<file path="src/rtl/ram512_stream_loader_if.sv">
// Byte-stream handshake plus RAM write bus for the 512x16 stream loader.
// master = stream source / RAM side, slave = loader.
interface ram512_stream_loader_if #(
    parameter int ADDR_W = 9,
    parameter int DATA_W = 16
);
    logic [DATA_W/2-1:0] s_data;
    logic                s_valid;
    logic                s_ready;
    logic [DATA_W-1:0]   mem_in;
    logic [ADDR_W-1:0]   mem_address;
    logic                mem_load;

    modport master (
        output s_data,
        output s_valid,
        input  s_ready,
        input  mem_in,
        input  mem_address,
        input  mem_load
    );

    modport slave (
        input  s_data,
        input  s_valid,
        output s_ready,
        output mem_in,
        output mem_address,
        output mem_load
    );
endinterface

</file>
<file path="src/rtl/ram512_stream_loader.sv">
// Assembles high-byte-first byte pairs into words and writes them to
// consecutive RAM addresses from a programmable base.
module ram512_stream_loader #(
    parameter int ADDR_W = 9,
    parameter int DATA_W = 16
) (
    input  logic              clk,
    input  logic              reset,
    input  logic              start,
    input  logic [ADDR_W-1:0] base_addr,
    input  logic [ADDR_W:0]   word_count,
    ram512_stream_loader_if.slave bus,
    output logic              busy,
    output logic              done,
    output logic [ADDR_W:0]   words_written
);

    typedef enum logic [2:0] {
        IDLE,
        HI,
        LO,
        WRITE,
        DONE
    } state_t;

    state_t                state;
    state_t                state_n;
    logic [DATA_W/2-1:0]   hi_byte;
    logic [ADDR_W:0]       remaining;
    logic                  s_ready;
    logic                  hs;

    assign s_ready      = (state == HI) || (state == LO);
    assign hs           = bus.s_valid && s_ready;
    assign bus.s_ready  = s_ready;
    assign bus.mem_load = (state == WRITE);
    assign busy         = (state == HI) || (state == LO) || (state == WRITE);
    assign done         = (state == DONE);

    always_comb begin
        state_n = state;
        unique case (state)
            IDLE: begin
                if (start)
                    state_n = (word_count == '0) ? DONE : HI;
            end
            HI:    if (hs) state_n = LO;
            LO:    if (hs) state_n = WRITE;
            WRITE: begin
                if (remaining == (ADDR_W+1)'(1))
                    state_n = DONE;
                else
                    state_n = HI;
            end
            DONE:    state_n = IDLE;
            default: state_n = IDLE;
        endcase
    end

    always_ff @(posedge clk) begin
        if (reset) state <= IDLE;
        else       state <= state_n;
    end

    // Datapath registers; reset drops any half-assembled word.
    always_ff @(posedge clk) begin
        if (reset) begin
            hi_byte         <= '0;
            remaining       <= '0;
            words_written   <= '0;
            bus.mem_in      <= '0;
            bus.mem_address <= '0;
        end else begin
            unique case (state)
                IDLE: begin
                    if (start) begin
                        words_written <= '0;
                        if (word_count != '0) begin
                            bus.mem_address <= base_addr;
                            remaining       <= word_count;
                        end
                    end
                end
                HI: begin
                    if (hs) hi_byte <= bus.s_data;
                end
                LO: begin
                    if (hs) bus.mem_in <= {hi_byte, bus.s_data};
                end
                WRITE: begin
                    bus.mem_address <= bus.mem_address + 1'b1;
                    words_written   <= words_written + 1'b1;
                    remaining       <= remaining - 1'b1;
                end
                default: ;
            endcase
        end
    end

endmodule

</file>
<file path="src/flat_wrapper.sv">
// flat-port wrapper written by rule: the top's interface ports become plain ports
module ram512_stream_loader_flat 
#(
    parameter int ADDR_W = 9,
    parameter int DATA_W = 16
)
  (clk, reset, start, base_addr, word_count, busy, done, words_written, bus_s_data, bus_s_valid, bus_s_ready, bus_mem_in, bus_mem_address, bus_mem_load);
  ram512_stream_loader_if #(.ADDR_W(ADDR_W), .DATA_W(DATA_W)) bus_i ();
  input  logic clk;
  input  logic reset;
  input  logic start;
  input  logic [ADDR_W-1:0] base_addr;
  input  logic [ADDR_W:0] word_count;
  output logic busy;
  output logic done;
  output logic [ADDR_W:0] words_written;
  input wire logic [$bits(bus_i.s_data)-1:0] bus_s_data;
  input wire logic [$bits(bus_i.s_valid)-1:0] bus_s_valid;
  output wire logic [$bits(bus_i.s_ready)-1:0] bus_s_ready;
  output wire logic [$bits(bus_i.mem_in)-1:0] bus_mem_in;
  output wire logic [$bits(bus_i.mem_address)-1:0] bus_mem_address;
  output wire logic [$bits(bus_i.mem_load)-1:0] bus_mem_load;
  assign bus_i.s_data = bus_s_data;
  assign bus_i.s_valid = bus_s_valid;
  assign bus_s_ready = bus_i.s_ready;
  assign bus_mem_in = bus_i.mem_in;
  assign bus_mem_address = bus_i.mem_address;
  assign bus_mem_load = bus_i.mem_load;
  ram512_stream_loader #(.ADDR_W(ADDR_W), .DATA_W(DATA_W)) u_core (.clk(clk), .reset(reset), .start(start), .base_addr(base_addr), .word_count(word_count), .bus(bus_i), .busy(busy), .done(done), .words_written(words_written));
endmodule
</file>
<file path="config.mk">
export PLATFORM = ihp-sg13g2
export DESIGN_NAME = ram512_stream_loader_flat
export DESIGN_NICKNAME = d
export VERILOG_FILES = /design/src/rtl/ram512_stream_loader_if.sv /design/src/rtl/ram512_stream_loader.sv /design/src/flat_wrapper.sv
export SDC_FILE = /design/constraint.sdc
export NUM_CORES = 1
export LEC_CHECK = 0
export CORE_MARGIN = 18
export CORE_UTILIZATION = 45
export DETAILED_ROUTE_END_ITERATION = 8
export DONT_BUFFER_PORTS = 1
export GPL_ROUTABILITY_DRIVEN = 1
export PLACE_DENSITY = 0.66
export SETUP_SLACK_MARGIN = 0.2
export SYNTH_ARGS = -nofsm -noshare
export SYNTH_HDL_FRONTEND = slang
export SYNTH_SLANG_ARGS = --single-unit
</file>
<file path="constraint.sdc">
create_clock -name clk -period 1.4 [get_ports clk]
set_input_delay 0.28 -clock clk [delete_from_list [all_inputs] [get_ports clk]]
set_output_delay 0.28 -clock clk [all_outputs]
set_load 0.005 [all_outputs]
</file>
Word level (Yosys, flattened, before mapping)
Cells that the tools add are included.

operators by class
  equality and inequality tests = 9
  muxes and demuxes = 14
  add/sub/neg operators = 3
  reductions and logical operators = 12

operators by type and width
  cell                                                   number
  one-hot mux 10 bit (2 select lines)                    2
  two-way mux 10 bit                                     3
  two-way mux 9 bit                                      2
  one-hot mux 9 bit (2 select lines)                     1
  two-way mux 3 bit                                      5
  one-hot mux 3 bit (4 select lines)                     1
  adder 10 x 1 -> 10 bit (second input constant)         1
  equality test 10 x 1 -> 1 bit (second input constant)  1
  zero test 10 bit                                       1
  nonzero test 10 bit                                    1
  subtractor 10 x 1 -> 10 bit (second input constant)    1
  adder 9 x 1 -> 9 bit (second input constant)           1
  equality test 3 x 2 -> 1 bit (second input constant)   2
  != test 2 x 1 -> 1 bit (second input constant)         3
  AND reduction 2 bit                                    3
  AND reduction 3 bit                                    2
  equality test 3 x 1 -> 1 bit (second input constant)   1
  equality test 3 bit (second input constant)            1
  zero test 3 bit                                        1
  logical OR 1 bit                                       2
  != test 2 bit (second input constant)                  1
  nonzero test 2 bit                                     1
  logical AND 1 bit                                      1

word-level totals
  register bits = 56

Longest topological paths before layout
  word-level depth = 5
  mapped depth = 9
  depth with buffers taken out = 5

Worst setup path before layout
OpenSTA, ideal clock, no wires.

  path kind = input port to flip-flop
  from = input port word_count[2]
  to = register, netlist name u_core.bus.mem_address[0]
  buffers on the path = 2
  slack = 238 ps
  cell stages on the path = 6
  data arrival time = 1,024 ps
  path through = nor4_2 -> nand4_1 -> and2_1 -> buf_8 -> buf_16 -> a221oi_1

on the way
  cells in the longest elaborated chain, start to end = 3

RTL lines
  what                                     RTL line                    RTL
  start, declared                          flat_wrapper.sv:13          input logic [ADDR_W:0] word_count;
  nonzero test 10 bit                      ram512_stream_loader.sv:78  if (word_count != '0) begin
  != test 2 x 1 -> 1 bit (no source line)  n/a
  AND reduction 3 bit (no source line)     n/a

No other way between the ends.
A chain may end at the register's enable or synchronous reset.

Worst setup path in the final report
  from = register u_core.state[2]
  to = output port bus_mem_load

on the way
  cells in the longest elaborated chain, start to end = 1

RTL lines
  what                          RTL line                    RTL
  start, declared               ram512_stream_loader.sv:26  state_t state;
  start signal, assigned        ram512_stream_loader.sv:62  else state <= state_n;
  equality test 3 x 2 -> 1 bit  ram512_stream_loader.sv:36  assign bus.mem_load = (state == WRITE);
  end, declared                 flat_wrapper.sv:22          output wire logic [$bits(bus_i.mem_load)-1:0] bus_mem_load;

No other way between the ends.

==> key figures <==
Worst hold path
  • Class of the worst hold path: in -> reg
  • Worst hold endpoint: u_core.words_written[9]
  • Worst hold start: reset
  • Number of instances on the worst hold path: 1

GRT
  • Global-route wire length before repair: 17000 microns
  • Antenna violations before repair: 0
  • Pin count of the biggest net entering global routing: 56
  • Metal3 Resource Use GR: 0.105
  • GR Metal2 Demand/Resource: 0.170
  • Global-route total usage across every layer: 0.0675
  • Most Used Layer, Global Route: Metal2
  • Grt Metal4 use: 0.00273
  • Total gr overflow: 0
  • Vias in the first global route: around 2600

Clock network
  • TritonCTS clock tree: done
  • Insertion delay to the later sink of the worst-skew pair: around 0.24 ns
  • Clock buffer count from CTS: 9
  • Cell chosen for the clock root: buf_4
  • CTS H-Tree Depth: 3
  • # clock sinks: between 50 and 60
  • Maximum number of buffers from clock root to sink: 2
  • Clock slew seen by the registers of the worst setup and hold paths: approximately 0.050 ns

Cells and area
  • Fraction of final layout cells sized beyond drive strength 1: 0.0774
  • Layout overhead on the synthesized area: 9.64%
  • Count of placed standard cells in the final layout, fillers left out: 452
  • Fill cell count: 728
  • Most common library cell in the layout ignoring fill and taps: nand2_1
  • # nets final: 485
  • Area taken by multi-input logic gates: about 0.0026 sq mm
  • Antenna Cells: 0
  • Commonest non-fill, non-tap cells in the layout: nand2_1, a21oi_1, tiehi, dfrbpq_1, o21ai_1
  • Reg area: between 0.002 and 0.003 sq mm
  • Post-route design area: approximately 0.0063 sq mm

Power
  • VDD IR-drop max: 6670 uV
  • Cell Pwr Density: 559 mW/mm^2
  • Leakage power figure: between 0.3 and 0.4 uW

Timing
  • Fmax achieved: around 0.85 GHz
  • Pins over their fanout limit: 0
  • Final setup vio count: 0
  • Slew HR: 0.896
  • Max Slew Vio Count: 0
  • Hold Slack: between 0.09 and 0.1 ns
  • Final Hold Violating Endpoints: 0
  • Unrepaired setup endpoints after global routing: true
  • Clock period minus final worst setup slack: about 1.2 ns
  • Period Utilization, post-route: 0.837
  • Setup TNS: 0 ns
  • Post-route clock skew: roughly 0.0046 ns
  • Transition time of the tightest slew-check pin: 0.262 ns

Routing
  • Final ANT Viol Nets: 0
  • DRC violation count after routing: 0
  • Iteration-0 DRC count of the detailed router: roughly 160
  • Number of vias in the routed layout: 2715
  • Avg WL per Cell: between 20 and 25 microns
  • Number of iterations in the first detailed-routing pass: 5
  • Detailed-route vias per instance: 6.01
  • Total Wirelength: ~11000 microns

Setup path
  • Launch point of the worst reg-to-reg path: u_core.state[2]
  • Crit. path cell count: 4
  • R2R Setup Slk: roughly 0.23 ns
  • Critical Path Slowest Stage Cell: dfrbpq_1
  • Crit path from: u_core.state[2]
  • CP Cell Sequence: nand3b_1 -> buf_2 -> buf_1 -> inv_2
  • Critical Path Max Stage Delay: ~0.21 ns
  • Worst r2r dst: u_core.remaining[0]
  • Number of cells on the worst reg-to-reg path: 7
  • Critical path required time: ~1.1 ns
  • Critical path data arrival time: about 0.89 ns
  • Setup CP Type: reg -> out
  • Worst path bufs/invs: 3
  • Crit path launch type: flip-flop
  • Kind of cell adding the most delay to the critical path: buffers and inverters
  • Maximum fanout count along the critical path: 8
  • Critical path capture point type: output port

Yosys
  • Average cell area after synthesis: approximately 15 sq um
  • Count of state elements after synthesis: 56
  • Synthesis Warnings: 1
  • Most common flop cell mapped by yosys: dfrbpq_1
  • Number of unique standard cell types used by synthesis: 35
  • Cell area after technology mapping: between 0.005 and 0.006 sq mm
  • Seq/Total Area, Yosys: 0.480
  • Cell accounting for the most synthesized area: dfrbpq_1
  • Top cells by area, synth: dfrbpq_1, a21oi_1, nand2_1, o21ai_1, nor2_1
  • Fraction of post-synthesis cell area in the top cell type by area: 0.480
  • Mapped Cells: around 380

Flow run
  • Max-capacitance violation count: 0

Die
  • Initial standard-cell utilization of the core: 0.465
  • Core Footprint: ~0.012 sq mm
  • FP Rows: 29
  • Tapcells inserted: 0
  • Die height: between 100 and 150 microns
  • Die X: between 100 and 150 microns
  • # IOs: 70
  • Die area: 0.0221 sq mm

Status
  • Run status: completed

Placement
  • Hpwl dp: about 8000 microns
  • Placed Area: roughly 0.006 sq mm
  • Final GP Congestion: 0.511
  • Total instance count after detailed placement: between 400 and 500
  • IO buf count: 0
cell families (layout without fill, tap and decap cells):
kind of cell | count (synthesis) | after routing | share of synthesized area
DFF | 56 | 56 | 0.480
muxes | 4 | 4 | 0.0127
other | 1 | 56 | 0.00127
and+or+nand+nor | 168 | 168 | 0.253
xor gates and xnor gates | 3 | 3 | 0.00761
AOI/OAI and AO/OA | 104 | 104 | 0.172
buffers and inverters | 39 | 61 | 0.0733
routing by layer:
| layer | up-vias | wire length, microns |
|---|---|---|
| Metal1 | 1430 | - |
| Metal2 | 1211 | 5540 |
| Metal3 | 74 | 4750 |
| Metal4 | 0 | 389 |
| Metal5 | - | 0 |
state kept, by name, indices dropped and copies added, names as in the netlist:
name                    count
u_core.bus.mem_address      9
u_core.words_written       10
u_core.state                3
u_core.hi_byte              8
u_core.bus.mem_in          16
u_core.remaining           10
how the worst max path moves through the flow:
stage | to
after floorplan | u_core.bus.mem_address[0]
after global placement | u_core.remaining[7]
after detailed placement | u_core.remaining[7]
after CTS | u_core.bus.mem_address[3]
after global routing | u_core.remaining[0]
final | bus_mem_load
final cells by class:
class	instances	share of cell area
multi-input cells	279	0.411
repair buffers	39	0.0538
tie cells	56	0.0648
flip-flops and latches	56	0.438
clock buffers	9	0.0208
inverters	13	0.0116
synth_stat cells (all sizes together) (8+ instances only):
cell type / number
inv: 13
nor2: 32
and2: 15
a21oi: 56
dfrbpq: 56
nor4: 8
nand2: 59
a22oi: 10
nand3: 8
nand2b: 12
o21ai: 33
buf: 26
nor3: 16
where the power goes:
| group | switching [uW] | total [uW] | internal (uW) |
|---|---|---|---|
| sequential | 87.0 | 2400 | 2310 |
| combinational | 315 | 534 | 219 |
| clock | 332 | 570 | 237 |
stage by stage:
stage,util,worst slack (ns),power (uW)
2_1_floorplan,-,0.238,2890
5_1_grt,0.509,0.143,3670
3_3_place_gp,0.488,0.133,2930
4_1_cts,0.501,0.203,3510
3_5_place_dp,0.488,0.105,2940
6_report,0.509,0.229,3500
timing repair:
item / CTS / global route
pin swaps: 2 / 5
hold buffers: 0 / 0
setup buffers: 2 / 7
resized for setup: 3 / 13
setup endpoints to repair: 19 / 37
Power figures use the tool's default switching activity.
